$ cat src/rtl/muldiv_arbiter_if.sv
// ----------------------------------------------------------------------------
// muldiv_arbiter_if
// Bundles the requester-side and multiply/divide-unit-side signals of the
// muldiv_arbiter.
//   requester side : req_valid/req_ready/req_op/req_a/req_b (2 requesters)
//                    rsp_valid/rsp_ready/rsp_data
//   unit side      : md_valid/md_mode/md_in_A/md_in_B (to unit)
//                    md_ready/md_out (from unit)
// Modports:
//   master : the environment (requesters plus the iterative unit)
//   slave  : the arbiter itself
// ----------------------------------------------------------------------------
interface muldiv_arbiter_if;
    logic [1:0]  req_valid;
    logic [1:0]  req_ready;
    logic [5:0]  req_op;
    logic [63:0] req_a;
    logic [63:0] req_b;
    logic [1:0]  rsp_valid;
    logic [1:0]  rsp_ready;
    logic [31:0] rsp_data;
    logic        md_valid;
    logic        md_mode;
    logic [31:0] md_in_A;
    logic [31:0] md_in_B;
    logic        md_ready;
    logic [63:0] md_out;

    modport master (
        output req_valid, req_op, req_a, req_b, rsp_ready, md_ready, md_out,
        input  req_ready, rsp_valid, rsp_data, md_valid, md_mode, md_in_A, md_in_B
    );

    modport slave (
        input  req_valid, req_op, req_a, req_b, rsp_ready, md_ready, md_out,
        output req_ready, rsp_valid, rsp_data, md_valid, md_mode, md_in_A, md_in_B
    );
endinterface

$ cat src/rtl/muldiv_arbiter.sv
// ----------------------------------------------------------------------------
// muldiv_arbiter
// Shares one iterative 32-cycle multiply/divide unit between two requesters.
// Round-robin grant, operand magnitude conversion, start pulse to the unit,
// sign correction of the result and a valid/ready response. Divide-by-zero
// and signed overflow are answered directly without starting the unit.
// Ports:
//   clk   : clock
//   rst_n : synchronous active-low reset (shared with the unit)
//   flush : discard the in-flight op (level)
//   bus   : muldiv_arbiter_if.slave, requester and unit signals
// Every output is registered except bus.req_ready.
// ----------------------------------------------------------------------------
module muldiv_arbiter (
    input  logic                  clk,
    input  logic                  rst_n,
    input  logic                  flush,
    muldiv_arbiter_if.slave       bus
);
    typedef enum logic [2:0] {
        S_IDLE  = 3'd0,
        S_ISSUE = 3'd1,
        S_BUSY  = 3'd2,
        S_DONE  = 3'd3,
        S_DRAIN = 3'd4
    } state_t;

    localparam logic [2:0] OP_MUL    = 3'b000;
    localparam logic [2:0] OP_MULH   = 3'b001;
    localparam logic [2:0] OP_MULHSU = 3'b010;
    localparam logic [2:0] OP_DIV    = 3'b100;
    localparam logic [2:0] OP_REM    = 3'b110;

    // Two's-complement magnitude when the sign flag is set.
    function automatic logic [31:0] mag32(input logic sgn, input logic [31:0] x);
        return sgn ? (~x + 32'd1) : x;
    endfunction

    state_t      state_q;
    logic        last_q;
    logic        id_q;
    logic [2:0]  op_q;
    logic        sa_q;
    logic        sb_q;
    logic [1:0]  rsp_valid_q;
    logic [31:0] rsp_data_q;
    logic        md_valid_q;
    logic        md_mode_q;
    logic [31:0] md_in_a_q;
    logic [31:0] md_in_b_q;

    logic        grant_en_s;
    logic        grant_id_s;
    logic [1:0]  req_ready_s;
    logic [2:0]  sel_op_s;
    logic [31:0] sel_a_s;
    logic [31:0] sel_b_s;
    logic        sa_s;
    logic        sb_s;
    logic        special_s;
    logic [31:0] special_res_d;
    logic [63:0] prod_s;
    logic [31:0] busy_res_d;

    // Round-robin grant and selection of the granted requester's operands.
    always_comb begin
        grant_en_s = (state_q == S_IDLE) && !flush && (bus.req_valid != 2'b00);
        if (bus.req_valid == 2'b11) begin
            grant_id_s = ~last_q;
        end else begin
            grant_id_s = bus.req_valid[1];
        end
        if (grant_en_s) begin
            req_ready_s = {grant_id_s, ~grant_id_s};
        end else begin
            req_ready_s = 2'b00;
        end
        sel_op_s = grant_id_s ? bus.req_op[5:3] : bus.req_op[2:0];
        sel_a_s  = grant_id_s ? bus.req_a[63:32] : bus.req_a[31:0];
        sel_b_s  = grant_id_s ? bus.req_b[63:32] : bus.req_b[31:0];
    end

    // Sign flags: A is signed for MULH/MULHSU/DIV/REM, B for MULH/DIV/REM.
    always_comb begin
        sa_s = 1'b0;
        sb_s = 1'b0;
        case (sel_op_s)
            OP_MULH, OP_DIV, OP_REM: begin
                sa_s = sel_a_s[31];
                sb_s = sel_b_s[31];
            end
            OP_MULHSU: begin
                sa_s = sel_a_s[31];
            end
            default: begin
                sa_s = 1'b0;
                sb_s = 1'b0;
            end
        endcase
    end

    // Divide-by-zero and signed-overflow results resolved at grant time.
    always_comb begin
        special_s     = 1'b0;
        special_res_d = 32'd0;
        if (sel_op_s[2] && (sel_b_s == 32'd0)) begin
            special_s     = 1'b1;
            special_res_d = sel_op_s[1] ? sel_a_s : 32'hFFFF_FFFF;
        end else if (((sel_op_s == OP_DIV) || (sel_op_s == OP_REM)) &&
                     (sel_a_s == 32'h8000_0000) && (sel_b_s == 32'hFFFF_FFFF)) begin
            special_s     = 1'b1;
            special_res_d = sel_op_s[1] ? 32'd0 : 32'h8000_0000;
        end else begin
            special_s     = 1'b0;
            special_res_d = 32'd0;
        end
    end

    // Sign correction of the unit result. sb_q is zero for MULHSU and both
    // flags are zero for the unsigned ops, so sa^sb covers every multiply
    // and quotient case.
    always_comb begin
        prod_s     = (sa_q ^ sb_q) ? (~bus.md_out + 64'd1) : bus.md_out;
        busy_res_d = 32'd0;
        if (op_q[2]) begin
            if (op_q[1]) begin
                busy_res_d = mag32(sa_q, bus.md_out[63:32]);
            end else begin
                busy_res_d = mag32(sa_q ^ sb_q, bus.md_out[31:0]);
            end
        end else if (op_q == OP_MUL) begin
            busy_res_d = prod_s[31:0];
        end else begin
            busy_res_d = prod_s[63:32];
        end
    end

    // Control FSM with registered outputs.
    always_ff @(posedge clk) begin
        if (!rst_n) begin
            state_q     <= S_IDLE;
            last_q      <= 1'b1;
            id_q        <= 1'b0;
            op_q        <= 3'd0;
            sa_q        <= 1'b0;
            sb_q        <= 1'b0;
            rsp_valid_q <= 2'b00;
            rsp_data_q  <= 32'd0;
            md_valid_q  <= 1'b0;
            md_mode_q   <= 1'b0;
            md_in_a_q   <= 32'd0;
            md_in_b_q   <= 32'd0;
        end else begin
            case (state_q)
                S_IDLE: begin
                    if (grant_en_s) begin
                        id_q      <= grant_id_s;
                        op_q      <= sel_op_s;
                        sa_q      <= sa_s;
                        sb_q      <= sb_s;
                        md_mode_q <= sel_op_s[2];
                        md_in_a_q <= mag32(sa_s, sel_a_s);
                        md_in_b_q <= mag32(sb_s, sel_b_s);
                        if (special_s) begin
                            rsp_data_q  <= special_res_d;
                            rsp_valid_q <= {grant_id_s, ~grant_id_s};
                            state_q     <= S_DONE;
                        end else begin
                            md_valid_q <= 1'b1;
                            state_q    <= S_ISSUE;
                        end
                    end else begin
                        state_q <= S_IDLE;
                    end
                end
                S_ISSUE: begin
                    // The start pulse has gone out; a flush must still drain it.
                    md_valid_q <= 1'b0;
                    state_q    <= flush ? S_DRAIN : S_BUSY;
                end
                S_BUSY: begin
                    if (flush) begin
                        state_q <= bus.md_ready ? S_IDLE : S_DRAIN;
                    end else if (bus.md_ready) begin
                        rsp_data_q  <= busy_res_d;
                        rsp_valid_q <= {id_q, ~id_q};
                        state_q     <= S_DONE;
                    end else begin
                        state_q <= S_BUSY;
                    end
                end
                S_DONE: begin
                    if (flush) begin
                        rsp_valid_q <= 2'b00;
                        state_q     <= S_IDLE;
                    end else if (bus.rsp_ready[id_q]) begin
                        rsp_valid_q <= 2'b00;
                        last_q      <= id_q;
                        state_q     <= S_IDLE;
                    end else begin
                        state_q <= S_DONE;
                    end
                end
                S_DRAIN: begin
                    state_q <= bus.md_ready ? S_IDLE : S_DRAIN;
                end
                default: begin
                    rsp_valid_q <= 2'b00;
                    md_valid_q  <= 1'b0;
                    state_q     <= S_IDLE;
                end
            endcase
        end
    end

    assign bus.req_ready = req_ready_s;
    assign bus.rsp_valid = rsp_valid_q;
    assign bus.rsp_data  = rsp_data_q;
    assign bus.md_valid  = md_valid_q;
    assign bus.md_mode   = md_mode_q;
    assign bus.md_in_A   = md_in_a_q;
    assign bus.md_in_B   = md_in_b_q;
endmodule

$ cat src/flat_wrapper.sv
// flat-port wrapper written by rule: the top's interface ports become plain ports
module muldiv_arbiter_flat 
  (clk, rst_n, flush, bus_req_valid, bus_req_op, bus_req_a, bus_req_b, bus_rsp_ready, bus_md_ready, bus_md_out, bus_req_ready, bus_rsp_valid, bus_rsp_data, bus_md_valid, bus_md_mode, bus_md_in_A, bus_md_in_B);
  muldiv_arbiter_if bus_i ();
  input  logic clk;
  input  logic rst_n;
  input  logic flush;
  input wire logic [$bits(bus_i.req_valid)-1:0] bus_req_valid;
  input wire logic [$bits(bus_i.req_op)-1:0] bus_req_op;
  input wire logic [$bits(bus_i.req_a)-1:0] bus_req_a;
  input wire logic [$bits(bus_i.req_b)-1:0] bus_req_b;
  input wire logic [$bits(bus_i.rsp_ready)-1:0] bus_rsp_ready;
  input wire logic [$bits(bus_i.md_ready)-1:0] bus_md_ready;
  input wire logic [$bits(bus_i.md_out)-1:0] bus_md_out;
  output wire logic [$bits(bus_i.req_ready)-1:0] bus_req_ready;
  output wire logic [$bits(bus_i.rsp_valid)-1:0] bus_rsp_valid;
  output wire logic [$bits(bus_i.rsp_data)-1:0] bus_rsp_data;
  output wire logic [$bits(bus_i.md_valid)-1:0] bus_md_valid;
  output wire logic [$bits(bus_i.md_mode)-1:0] bus_md_mode;
  output wire logic [$bits(bus_i.md_in_A)-1:0] bus_md_in_A;
  output wire logic [$bits(bus_i.md_in_B)-1:0] bus_md_in_B;
  assign bus_i.req_valid = bus_req_valid;
  assign bus_i.req_op = bus_req_op;
  assign bus_i.req_a = bus_req_a;
  assign bus_i.req_b = bus_req_b;
  assign bus_i.rsp_ready = bus_rsp_ready;
  assign bus_i.md_ready = bus_md_ready;
  assign bus_i.md_out = bus_md_out;
  assign bus_req_ready = bus_i.req_ready;
  assign bus_rsp_valid = bus_i.rsp_valid;
  assign bus_rsp_data = bus_i.rsp_data;
  assign bus_md_valid = bus_i.md_valid;
  assign bus_md_mode = bus_i.md_mode;
  assign bus_md_in_A = bus_i.md_in_A;
  assign bus_md_in_B = bus_i.md_in_B;
  muldiv_arbiter u_core (.clk(clk), .rst_n(rst_n), .flush(flush), .bus(bus_i));
endmodule
$ cat config.mk
export PLATFORM = asap7
export DESIGN_NAME = muldiv_arbiter_flat
export DESIGN_NICKNAME = d
export VERILOG_FILES = /design/src/rtl/muldiv_arbiter_if.sv /design/src/rtl/muldiv_arbiter.sv /design/src/flat_wrapper.sv
export SDC_FILE = /design/constraint.sdc
export NUM_CORES = 1
export LEC_CHECK = 0
export ABC_AREA = 0
export BUFFER_PORTS_ARGS = -buffer_cell BUFx2_ASAP7_75t_R
export CORE_MARGIN = 1.2
export CORE_UTILIZATION = 57
export CORNER = BC
export CTS_CLUSTER_SIZE = 25
export DETAILED_ROUTE_END_ITERATION = 10
export PLACE_DENSITY_LB_ADDON = 0.08
export RECOVER_POWER = 50
export SLEW_MARGIN = 30
export SYNTH_ARGS = -nofsm -noshare
export SYNTH_HDL_FRONTEND = slang
export SYNTH_SLANG_ARGS = --single-unit
$ cat constraint.sdc
# times in ps, capacitances in fF
create_clock -name clk -period 416 [get_ports clk]
set_input_delay 41.6 -clock clk [delete_from_list [all_inputs] [get_ports clk]]
set_output_delay 41.6 -clock clk [all_outputs]
set_load 10 [all_outputs]
After elaboration in Yosys (flattened, before gate mapping). Cells that the tools add are included.

Input bits: 206. Flip-flop bits (word level): 110. Output and inout port bits: 102. Logic and storage cells: 115.

Reductions and logical operators: 21. Magnitude comparators: 1. $add $sub $neg: 5. Bitwise operators: 12. Eq/ne operators: 17. Mux-type cells: 47.

Operators with widths (count): $mux 32 (17); $add 32x1->32 const B (4); $not 32->32 (4); $add 64x1->64 const B (1); $eq 32x32->1 const B (2); $mux 64 (1); $not 64->64 (1); $pmux 32 s2 (1); $logic_not 32->1 (1); $mux 2 (10); $mux 3 (5); $pmux 3 s5 (1); $mux 1 (10); $eq 3x2->1 const B (3); $eq 3x3->1 const B (3); $pmux 2 s4 (1); $eq 3x1->1 const B (2); $logic_not 3->1 (2); $ne 2x2->1 const B (3); $not 1->1 (6); $reduce_and 3->1 (2); $reduce_and 6->1 (1); $reduce_or 3->1 (2); $logic_and 1x1->1 (5); 13 further kinds (15).

Longest topological paths before layout. Gate-level depths: netlist of run 1.

Depth in word-level cells: 12. Depth in mapped cells: 14. Depth with buffers taken out: 9.

Worst setup path before layout of run 1. No wires, ideal clock.

Path kind: reg2reg. From: register u_core.last_q. To: register u_core.md_in_b_q[16] (netlist: u_core.bus.md_in_B[16]). Slack: 94.4 ps. Library setup time: 10.1 ps. Stages on the path, launching flop included: 13. Required time: 405.9 ps. Clock period less this slack: 321.6 ps. Arrival: 311.5 ps. Path buffers: 5. Path through: DFFHQNx1 > OAI21x1 > BUFx6f > BUFx3 > AO21x1 > BUFx3 > NOR3x1 > OA21x2 > BUFx2 > BUFx2 > NAND2x1 > XNOR2x2 > OA211x2.

Longest elaborated chain between the ends: 7. Elaborated cells between the ends (all ways): 12. Classes of those cells: 1 x add/sub; 3 x eq/ne; 5 x mux; 2 x bitwise; 1 x reduce/logical.

RTL lines: start, declared (RTL line muldiv_arbiter.sv:40) `logic last_q;`; start signal, assigned (RTL line muldiv_arbiter.sv:198) `last_q <= id_q;`; $not 1->1 (*) (RTL line muldiv_arbiter.sv:69) `grant_id_s = ~last_q;`; $mux 1 (*) (RTL line muldiv_arbiter.sv:68) `if (bus.req_valid == 2'b11) begin`; branches (longest 4 deep; another with $add 32x1->32); $mux 32 (*) (RTL line muldiv_arbiter.sv:36) `return sgn ? (~x + 32'd1) : x;`; end signal, assigned (RTL line muldiv_arbiter.sv:163) `md_in_b_q <= mag32(sb_s, sel_b_s);`; end, declared (RTL line muldiv_arbiter.sv:50) `logic [31:0] md_in_b_q;`.

Every way passes the cells marked *. A chain may end at the register's enable or synchronous reset.

Final worst setup path of run 1.
From: register u_core.last_q. To: register u_core.rsp_data_q[14] (netlist: u_core.bus.rsp_data[14]).

Longest elaborated chain between the ends: 12. Elaborated cells between the ends (all ways): 24. Classes of those cells: 5 x eq/ne; 12 x mux; 1 x bitwise; 6 x reduce/logical.

RTL lines: $not 1->1 (*) (RTL line muldiv_arbiter.sv:69); $mux 1 (*) (RTL line muldiv_arbiter.sv:68); branches (longest 10 deep; another with $mux 32); end signal, assigned (RTL line muldiv_arbiter.sv:165) `rsp_data_q <= special_res_d;`; end signal, assigned (RTL line muldiv_arbiter.sv:185) `rsp_data_q <= busy_res_d;`; end, declared (RTL line muldiv_arbiter.sv:46) `logic [31:0] rsp_data_q;`.

Every way passes the cells marked *. The select of a mux whose other input is x is not followed.

==> summary.txt, run 1 <==
CTS tree -> built
Total number of vias -> 16,800
Die Ht -> 20.2 um
Remaining antenna violation count after routing -> 0
Flop-to-flop setup slack -> 34 ps
Finished Layout Cells -> 1,940
Worst Setup Path Type -> register to register
Post-Place Setup Slack -> 17.8 ps
Port bufs -> 307
Startpoint Class -> register
Slowest library cell on the worst path -> OR5x1
Simple-gate share of the synthesized area -> 0.259
M2 GRT Util -> 0.380
Post-synthesis compound-gate area fraction -> 0.353
Fin crit share -> 0.919
Outcome -> completed
Synth-to-Final Area Change -> 11.5%
Worst endpoint data arrival time -> 427 ps
Area share of fa/ha/maj cells after synthesis -> 0
Slowest stage delay, CP -> 55 ps
DR iter-0 viols -> 543
Placed insts -> 1,924
Filler cells -> 1,850
Synth warn -> 1
Mean Syn Cell Area -> 0.113 um^2
Largest net degree at the start of global routing -> 76
Starting density of the core -> 0.579
Worst path cell trace -> BUFx3 -> OA211x2 -> AO21x1 -> OR5x1 -> NOR3x2 -> AND5x2 -> AO32x1 -> BUFx3 -> OR3x1 -> OA211x2
Netlist cell types -> 43
Worst Max-Slew Pin Slew -> 155 ps
Critical Path End Type -> register
Post_cts resized -> 0
DR WL/cell -> 2.87 um
Layout cell share with drive strength beyond 1 -> 0.489
Mapped Cells -> 1,590
Number of global-route vias before repair -> 14,500
Seq. cell area -> 31.8 um^2
Total global routing overflow -> 0
DR pass1 iterations -> 4
Max Fclk -> 2.62 GHz
Setup TNS Final -> 0 ps
Worst Path Required -> 461 ps
Sequential area share after synthesis -> 0.177
Worst r2r dst -> u_core.bus.rsp_data[14]$_SDFFE_PN0P_
All-Layer GR Usage -> 0.158
DR vias/cell -> 8.66
Maximum fanout along the worst path -> 36
CP Launch Point -> u_core.last_q$_SDFFE_PN1P_
XOR/XNOR Fraction of Synth Area -> 0.120
First-pass GRT wire length -> 8120 um
# clock sinks -> 109
Post-synth net total -> 1,796
Leakage -> 139 nW
I/O Pins -> 308
Synth Cell Area -> 180 um^2
Worst-path clk slew -> 27 ps
H-tree depth reported by CTS -> 3
Core box area -> 311 um^2
DR WL M4 -> 897 um
Width of the die -> 20.2 um
Critical R2R Launch -> u_core.last_q$_SDFFE_PN1P_
WP depth -> 10
Relative slew margins -> 0.514
Final Util -> 0.645
Cts bufs inserted -> 9
Max cap viols -> 0
Crit path max-delay family -> simple AND/OR/NAND/NOR gates
Fin. Hold Viols -> 0
Hold_buf cts -> 0
Worst setup endpoint -> u_core.bus.rsp_data[14]$_SDFFE_PN0P_
Final Setup Violations -> 0
GR Util M3 -> 0.294
Final setup margin -> 33.6 ps
Residual DRC -> 0
PD cells -> 7820 nW/um^2
M4 Resource Use GR -> 0.0566
Routability cong. -> 0.656
Async S/R FF share, synth -> 0
Crit path time final -> 382 ps
Number of setup buffers added after CTS -> 0
Final Max Slew Viols -> 0
Worst r2r path cells -> 10
Worst-Skew Late Latency -> 54 ps
GR peak layer -> M2
Nets -> 2,011
Die area -> 407 um^2
Max VDD drop -> 3.23 mV
HP Class -> primary input to register
Total wire length -> 5570 um
Ys flop type -> DFFHQNx1
CTS Root Cell -> BUFx4
WL M2 -> 1960 um
Main combinational cell family by area after synthesis -> compound AO/OA/AOI/OAI gates
Clock Path Buffers -> 2
M3 Wirelength -> 2500 um
HPWL Detailed -> 4470 um
CP bufs+invs -> 2
Rows -> 65
Seq cells post-synth -> 109
Multi-input logic area -> 132 um^2
Clock Skew -> 4.88 ps
ANT cells -> 0
RSZ-0062 raised after global routing -> false
Hold path depth -> 3
cell usage in the layout, fill, tap and decap left out, types with 50 or more instances in the layout:
cell type    n
BUFx2      309
AO21x1     194
OA211x2    143
INVx1      126
DFFHQNx1   109
OR3x1      108
OA21x2     101
AND2x2     100
XNOR2x2     89
AND3x1      62
NAND2x1     52
AOI21x1     50
worst min-delay path by stage:
stage,startpoint,end
6_report,flush,u_core.state_q[2]$_SDFF_PN0_
5_1_grt,flush,u_core.state_q[2]$_SDFF_PN0_
2_1_floorplan,u_core.bus.rsp_data[5]$_SDFFE_PN0P_,u_core.bus.rsp_data[5]$_SDFFE_PN0P_
3_3_place_gp,u_core.bus.md_in_B[31]$_SDFFE_PN0P_,u_core.bus.md_in_B[31]$_SDFFE_PN0P_
4_1_cts,bus_rsp_ready[1],u_core.last_q$_SDFFE_PN1P_
3_5_place_dp,u_core.bus.rsp_data[5]$_SDFFE_PN0P_,u_core.bus.rsp_data[5]$_SDFFE_PN0P_
layer usage:
metal,share of wire,vias to the layer above
M4,0.16,187
M5,0.038,6
M7,0,-
M6,0.00072,0
M1,-,6147
M2,0.35,8878
M3,0.45,1589
synth_stat cells, types with 3 or more instances:
cell type	instances	area (um^2)
XOR2x2	46	7.38
AOI211x1	7	1.22
AO21x1	194	17.0
AOI221x1	5	1.02
OAI22x1	5	0.729
BUFx2	112	8.16
BUFx6f	10	1.46
AND4x1	22	2.25
AO22x1	3	0.394
OA21x2	101	10.3
BUFx3	12	1.05
OA211x2	143	16.7
XNOR2x2	89	14.3
OA22x2	4	0.583
OR3x1	108	9.45
AOI21x1	50	5.83
AND5x1	4	0.467
NOR2x1	44	3.85
OA31x2	3	0.656
INVx1	126	5.51
OAI21x1	39	4.55
NAND2x1	52	4.55
OR4x1	45	4.59
AND2x2	100	8.75
AO32x1	8	0.933
NAND3x1	3	0.481
DFFHQNx1	109	31.8
OR2x2	32	2.80
AND3x1	62	5.42
AO221x1	16	2.33
OR5x1	17	1.98
NOR3x1	5	0.802
final cells by class:
class | instances | share of cell area
Sequential cell | 109 | 0.158
Clock inverter | 5 | 0.00480
Timing Repair Buffer | 338 | 0.127
Clock buffer | 11 | 0.00632
Inverter | 127 | 0.0278
Tap cell | 130 | 0.0189
Multi-Input combinational cell | 1220 | 0.657
per-stage QoR:
stage	total power, mW	instance area [um^2]	hold WS, ps
after floorplan	1.17	180	40.4
after global placement	1.32	198	43.6
after detailed placement	1.33	198	43.3
after CTS	1.56	201	17.1
after global routing	1.60	201	17.9
final	1.57	201	19.8
worst reg2reg max path, stage by stage, from the launching register on:
cell      delay (ps)
DFFHQNx1          49
BUFx3             29
OA211x2           35
AO21x1            24
OR5x1             55
NOR3x2            27
AND5x2            36
AO32x1            31
BUFx3             42
OR3x1             27
OA211x2           19
power breakdown:
group | switching, mW | internal, mW | leakage, nW
logic | 0.457 | 0.419 | 120
registers | 0.0122 | 0.435 | 17.7
clock network | 0.159 | 0.0867 | 1.49
cells by family (layout without fill, tap and decap cells):
kind of cell | count (synthesis) | count (layout)
DFF | 109 | 109
AOI/OAI and AO/OA | 585 | 585
xor gates and xnor gates | 135 | 135
and+or+nand+nor | 500 | 500
buffers and inverters | 261 | 481
sequential cells by signal, summed over array words and instances, names as in the netlist:
signal and count:
u_core.state_q 3, u_core.last_q 1, u_core.bus.rsp_data 32, u_core.bus.md_in_B 32
u_core.bus.md_valid 1, u_core.id_q 1, u_core.sa_q 1, u_core.bus.md_mode 1
u_core.bus.rsp_valid 2, u_core.bus.md_in_A 32, u_core.op_q 2, u_core.sb_q 1
Note: power is estimated with default switching activity, not from simulation.
==> inputs of run 2 (changes only) <==
Settings changed: CORE_UTILIZATION 57 to 58, CTS_BUF_LIST set to BUFx2_ASAP7_75t_R, CTS_CLUSTER_DIAMETER set to 25.
==> summary.txt, run 2 (same netlist as run 1, synthesis figures left out) <==
Clock Path Buffers -> 2 (unchanged)
Total number of vias -> 16,800 (-0.34%)
Hold_buf cts -> 0 (unchanged)
Worst r2r dst -> u_core.bus.rsp_data[20]$_SDFFE_PN0P_
Cts bufs inserted -> 9 (unchanged)
PD cells -> 7590 nW/um^2 (-2.9%)
Combinational share of power -> 0.578 (+0.019)
DR iter-0 viols -> 541 (-0.37%)
H-tree depth reported by CTS -> 3 (unchanged)
HPWL Detailed -> 4470 um (about the same)
Crit path max-delay family -> simple AND/OR/NAND/NOR gates
Worst setup endpoint -> u_core.bus.rsp_data[20]$_SDFFE_PN0P_
Layout cell share with drive strength beyond 1 -> 0.488 (-0.000848)
Commonest non-fill, non-tap cells in the layout -> BUFx2, AO21x1, OA211x2, INVx1, DFFHQNx1
Nets -> 2,009 (-0.099%)
Outcome -> completed
Remaining antenna violation count after routing -> 0 (unchanged)
ANT cells -> 0 (unchanged)
Final Setup Violations -> 0 (unchanged)
Crit path time final -> 400 ps (+17.2 ps)
Slowest library cell on the worst path -> DFFHQNx1
Max VDD drop -> 2.06 mV (-36%)
Maximum fanout along the worst path -> 61 (+69%)
I/O Pins -> 308 (unchanged)
CTS Root Cell -> BUFx2
WP depth -> 10 (unchanged)
DR pass1 iterations -> 4 (unchanged)
Startpoint Class -> register
CP bufs+invs -> 2 (unchanged)
Final Util -> 0.658 (+0.0126)
CTS tree -> built
Worst path cell trace -> OAI21x1 -> BUFx6f -> AOI21x1 -> AND4x2 -> AND4x1 -> AND3x1 -> AO32x1 -> BUFx3 -> OR3x1 -> OA211x2
DR vias/cell -> 8.66 (about the same)
Worst Path Required -> 461 ps (about the same)
DR WL/cell -> 2.86 um (-0.30%)
Max Fclk -> 2.50 GHz (-4.3%)
Starting density of the core -> 0.593 (+0.0145)
# clock sinks -> 109 (unchanged)
Flop-to-flop setup slack -> 16 ps (-17 ps)
Setup TNS Final -> 0 ps (unchanged)
Max cap viols -> 0 (unchanged)
Switching share of total power -> 0.407 (+0.00701)
Clock group share of total power -> 0.126 (-0.030)
Die area -> 400 um^2 (-1.5%)
Final Max Slew Viols -> 0 (unchanged)
Leakage -> 138 nW (-0.61%)
Worst Setup Path Type -> register to register
Part of the power in registers -> 0.296 (+0.011)
Commonest non-fill, non-tap cell in the layout -> BUFx2
RSZ-0062 raised after global routing -> false
Fin crit share -> 0.961 (+0.0414)
Routability cong. -> 0.639 (-2.6%)
Synth-to-Final Area Change -> 11.0%
Sw Pwr -> 0.617 mW (-1.7%)
All-Layer GR Usage -> 0.158 (+0.000601)
Total global routing overflow -> 0 (unchanged)
Worst Max-Slew Pin Slew -> 202 ps (+46.8 ps)
Worst-path clk slew -> 45 ps (+17 ps)
Rows -> 64 (-1.5%)
Residual DRC -> 0 (unchanged)
Worst endpoint data arrival time -> 445 ps (+18 ps)
Post_cts resized -> 0 (unchanged)
Largest net degree at the start of global routing -> 81 (+6.6%)
Width of the die -> 20.0 um (-0.76%)
Relative slew margins -> 0.368 (-0.146)
Critical Path End Type -> register
CP Launch Point -> u_core.last_q$_SDFFE_PN1P_
Port bufs -> 307 (unchanged)
Internal -> 0.898 mW (-4.5%)
Die Ht -> 20.0 um (-0.76%)
Clock Skew -> 7.43 ps (+2.55 ps)
Total wire length -> 5540 um (-0.56%)
Number of setup buffers added after CTS -> 0 (unchanged)
Worst r2r path cells -> 10 (unchanged)
HP Class -> primary input to register
Slowest stage delay, CP -> 55 ps (about the same)
First-pass GRT wire length -> 8090 um (-0.42%)
Core box area -> 303 um^2 (-2.4%)
Number of global-route vias before repair -> 14,500 (+0.062%)
Worst-Skew Late Latency -> 58 ps (+4 ps)
Fin. Hold Viols -> 0 (unchanged)
Critical R2R Launch -> u_core.last_q$_SDFFE_PN1P_
run 2: cell types whose count changed in the layout (fill, tap and decap cells not counted), moves of 2 or more:
| cell | change |
|---|---|
| BUFx4 | -9 |
| BUFx2 | +8 |
| INVx4 | +2 |
| INVx5 | -2 |
run 2: through the flow:
step	setup slack (ps)	total power, mW	area [um^2]	std cells	hold slack, ps
2_1_floorplan	94.4	1.17	180	1590	40.4
3_3_place_gp	20.4	1.32	198	1920	43.3
3_5_place_dp	14.9	1.33	198	1920	42.6
4_1_cts	39.8	1.51	200	1935	12.2
5_1_grt	20.4	1.55	200	1935	11.4
6_report	16.4	1.52	200	1935	13.8
run 2: power by group through the flow:
stage | logic, mW | clock network, mW | registers [mW]
after floorplan | 0.716 | 0 | 0.459
after global placement | 0.863 | 0 | 0.462
after detailed placement | 0.866 | 0 | 0.462
after CTS | 0.868 | 0.191 | 0.448
after global routing | 0.899 | 0.202 | 0.450
final | 0.876 | 0.192 | 0.448
run 2: per-layer routing:
layer  up-vias  GRT usage  routed length, um
M5          12     0.0457                236
M7           -    0.00390                 18
M4         211     0.0564                887
M6           8   0.000155                  1
M3        1609      0.297               2490
M2        8768      0.369               1900
M1        6142          -                  -
run 2: area by class of cell:
type                            count  area (um^2)
Clock buffer                        9        0.656
Tap cell                          128         3.73
Clock inverter                      6        0.787
Inverter                          127         5.58
Fill cell                        1812          104
Multi-Input combinational cell   1220          132
Timing Repair Buffer              336         25.2
Sequential cell                   109         31.8
run 2: how the worst min path moves through the flow:
stage	cells past startpoint	to	start	slack, ps
floorplan	1	u_core.bus.rsp_data[5]$_SDFFE_PN0P_	u_core.bus.rsp_data[5]$_SDFFE_PN0P_	40
global placement	2	u_core.bus.md_in_B[31]$_SDFFE_PN0P_	u_core.bus.md_in_B[31]$_SDFFE_PN0P_	43
detailed placement	1	u_core.bus.rsp_data[5]$_SDFFE_PN0P_	u_core.bus.rsp_data[5]$_SDFFE_PN0P_	43
CTS	4	u_core.last_q$_SDFFE_PN1P_	bus_rsp_ready[1]	12
global route	4	u_core.last_q$_SDFFE_PN1P_	bus_rsp_ready[1]	11
finish	4	u_core.last_q$_SDFFE_PN1P_	bus_rsp_ready[1]	14
run 2: worst register-to-register path: cells and delay by family (launching register included):
family / cells / stage delay [ps]
DFF: 1 / 55
and+or+nand+nor: 4 / 126
buffers and inverters: 2 / 62
AOI/OAI and AO/OA: 4 / 144
==> inputs of run 3 (changes only) <==
Settings changed: RECOVER_POWER 50 to unset.
==> summary.txt, run 3 (same netlist as run 1, synthesis figures left out) <==
Flop-to-flop setup slack -> 16 ps (about the same)
Slowest library cell on the worst path -> DFFHQNx1
Max Fclk -> 2.50 GHz (about the same)
Port bufs -> 307 (unchanged)
Nets -> 2,009 (unchanged)
Layout cell share with drive strength beyond 1 -> 0.488 (unchanged)
Total wire length -> 5540 um (about the same)
Final Max Slew Viols -> 0 (unchanged)
Worst Max-Slew Pin Slew -> 202 ps (unchanged)
Switching share of total power -> 0.407 (about the same)
Fin. Hold Viols -> 0 (unchanged)
Hold path depth -> 4 (unchanged)
Largest net degree at the start of global routing -> 81 (unchanged)
Commonest non-fill, non-tap cell in the layout -> BUFx2
First-pass GRT wire length -> 8090 um (unchanged)
Relative slew margins -> 0.368 (unchanged)
Number of global-route vias before repair -> 14,500 (unchanged)
Max cap viols -> 0 (unchanged)
Cts bufs inserted -> 9 (unchanged)
Worst endpoint data arrival time -> 445 ps (about the same)
M4 Resource Use GR -> 0.0564 (unchanged)
Max VDD drop -> 2.06 mV (about the same)
Internal -> 0.898 mW (about the same)
DR WL/cell -> 2.86 um (about the same)
Worst-path clk slew -> 45 ps (about the same)
GR peak layer -> M2
Residual DRC -> 0 (unchanged)
Clock Path Buffers -> 2 (unchanged)
Slowest stage delay, CP -> 55 ps (about the same)
Worst r2r path cells -> 10 (unchanged)
Combinational share of power -> 0.578 (about the same)
GR Util M3 -> 0.297 (unchanged)
I/O Pins -> 308 (unchanged)
Commonest non-fill, non-tap cells in the layout -> BUFx2, AO21x1, OA211x2, INVx1, DFFHQNx1
Total global routing overflow -> 0 (unchanged)
HPWL Detailed -> 4470 um (unchanged)
Starting density of the core -> 0.593 (unchanged)
PD cells -> 7590 nW/um^2 (about the same)
Clock group share of total power -> 0.126 (about the same)
Startpoint Class -> register
RSZ-0062 raised after global routing -> false
Hold_buf cts -> 0 (unchanged)
WHS Endpoint -> u_core.last_q$_SDFFE_PN1P_
Critical R2R Launch -> u_core.last_q$_SDFFE_PN1P_
Setup TNS Final -> 0 ps (unchanged)
Remaining antenna violation count after routing -> 0 (unchanged)
Part of the power in registers -> 0.296 (about the same)
Post_cts resized -> 0 (unchanged)
Fin crit share -> 0.961 (about the same)
Rows -> 64 (unchanged)
Final Setup Violations -> 0 (unchanged)
Synth-to-Final Area Change -> 11.0% (about the same)
Outcome -> completed
CTS Root Cell -> BUFx2
Die area -> 400 um^2 (unchanged)
CP bufs+invs -> 2 (unchanged)
Leakage -> 138 nW (about the same)
Worst-Skew Late Latency -> 58 ps (about the same)
H-tree depth reported by CTS -> 3 (unchanged)
CTS tree -> built
Crit path max-delay family -> simple AND/OR/NAND/NOR gates
Total number of vias -> 16,700 (-0.0060%)
Post-Place Setup Slack -> 14.9 ps (unchanged)
DR vias/cell -> 8.66 (about the same)
Final setup margin -> 16.4 ps (+0.0388 ps)
DR pass1 iterations -> 4 (unchanged)
Crit path time final -> 400 ps (-0.0388 ps)
Hold path startpoint -> bus_rsp_ready[1]
Worst r2r dst -> u_core.bus.rsp_data[20]$_SDFFE_PN0P_
Sw Pwr -> 0.617 mW (about the same)
ANT cells -> 0 (unchanged)
Number of setup buffers added after CTS -> 0 (unchanged)
Worst Setup Path Type -> register to register
Worst Path Required -> 461 ps (about the same)
All-Layer GR Usage -> 0.158 (unchanged)
DR iter-0 viols -> 541 (unchanged)
Maximum fanout along the worst path -> 61 (unchanged)
Clock Skew -> 7.43 ps (unchanged)
Core box area -> 303 um^2 (unchanged)
Filler cells -> 1,811 (-0.055%)
# clock sinks -> 109 (unchanged)
HP Class -> primary input to register
M2 GRT Util -> 0.369 (unchanged)
Routability cong. -> 0.639 (unchanged)
Width of the die -> 20.0 um (unchanged)
Worst path cell trace -> OAI21x1 -> BUFx6f -> AOI21x1 -> AND4x2 -> AND4x1 -> AND3x1 -> AO32x1 -> BUFx3 -> OR3x1 -> OA211x2
Critical Path End Type -> register
Die Ht -> 20.0 um (unchanged)
==> run 3: final cells by class <==
cell class	count	area, um^2	area share
multi-input cells	1220	132	0.660
well taps	128	3.73	0.0187
inverters	127	5.58	0.0280
clock inverters	6	0.787	0.00395
clock buffers	9	0.656	0.00329
repair buffers	336	25.2	0.126
flip-flops and latches	109	31.8	0.159
==> run 3: metal layers <==
layer	vias up	wire, um	part of all wire
M1	6142	-	-
M2	8767	1900	0.34
M3	1609	2490	0.45
M4	211	887	0.16
M5	12	236	0.043
M6	8	1	0.00018
M7	-	18	0.0032
==> run 3: worst min-delay path, stage by stage <==
cell	delay (ps)
BUFx2	12
NAND2x1	8
AO22x1	15
NAND2x1	9
==> run 3: how the worst max path moves through the flow <==
stage | end | slack [ps] | cells after the start | start
after floorplan | u_core.bus.md_in_B[16]$_SDFFE_PN0P_ | 94 | 12 | u_core.last_q$_SDFFE_PN1P_
after global placement | u_core.bus.rsp_data[2]$_SDFFE_PN0P_ | 20 | 12 | bus_req_valid[0]
after detailed placement | u_core.bus.rsp_data[11]$_SDFFE_PN0P_ | 15 | 12 | bus_req_valid[0]
after CTS | u_core.bus.rsp_data[25]$_SDFFE_PN0P_ | 40 | 10 | u_core.last_q$_SDFFE_PN1P_
after global routing | u_core.bus.rsp_data[4]$_SDFFE_PN0P_ | 20 | 10 | u_core.last_q$_SDFFE_PN1P_
final | u_core.bus.rsp_data[20]$_SDFFE_PN0P_ | 16 | 10 | u_core.last_q$_SDFFE_PN1P_
==> run 3: power by group through the flow <==
| stage | Sequential (mW) | Clock [mW] | Combinational [mW] |
|---|---|---|---|
| 6_report | 0.448 | 0.192 | 0.876 |
| 5_1_grt | 0.450 | 0.202 | 0.899 |
| 4_1_cts | 0.448 | 0.191 | 0.868 |
| 3_5_place_dp | 0.462 | 0 | 0.866 |
| 3_3_place_gp | 0.462 | 0 | 0.863 |
| 2_1_floorplan | 0.459 | 0 | 0.716 |
==> run 3: metrics by stage <==
stage               hold slack [ps]  area (um^2)  instances  power (mW)   util
global route                   11.4          200       1935        1.55  0.658
global placement               43.3          198       1920        1.32  0.653
floorplan                      40.4          180       1590        1.17      -
detailed placement             42.6          198       1920        1.33  0.653
finish                         13.8          200       1935        1.52  0.658
CTS                            12.2          200       1935        1.51  0.658
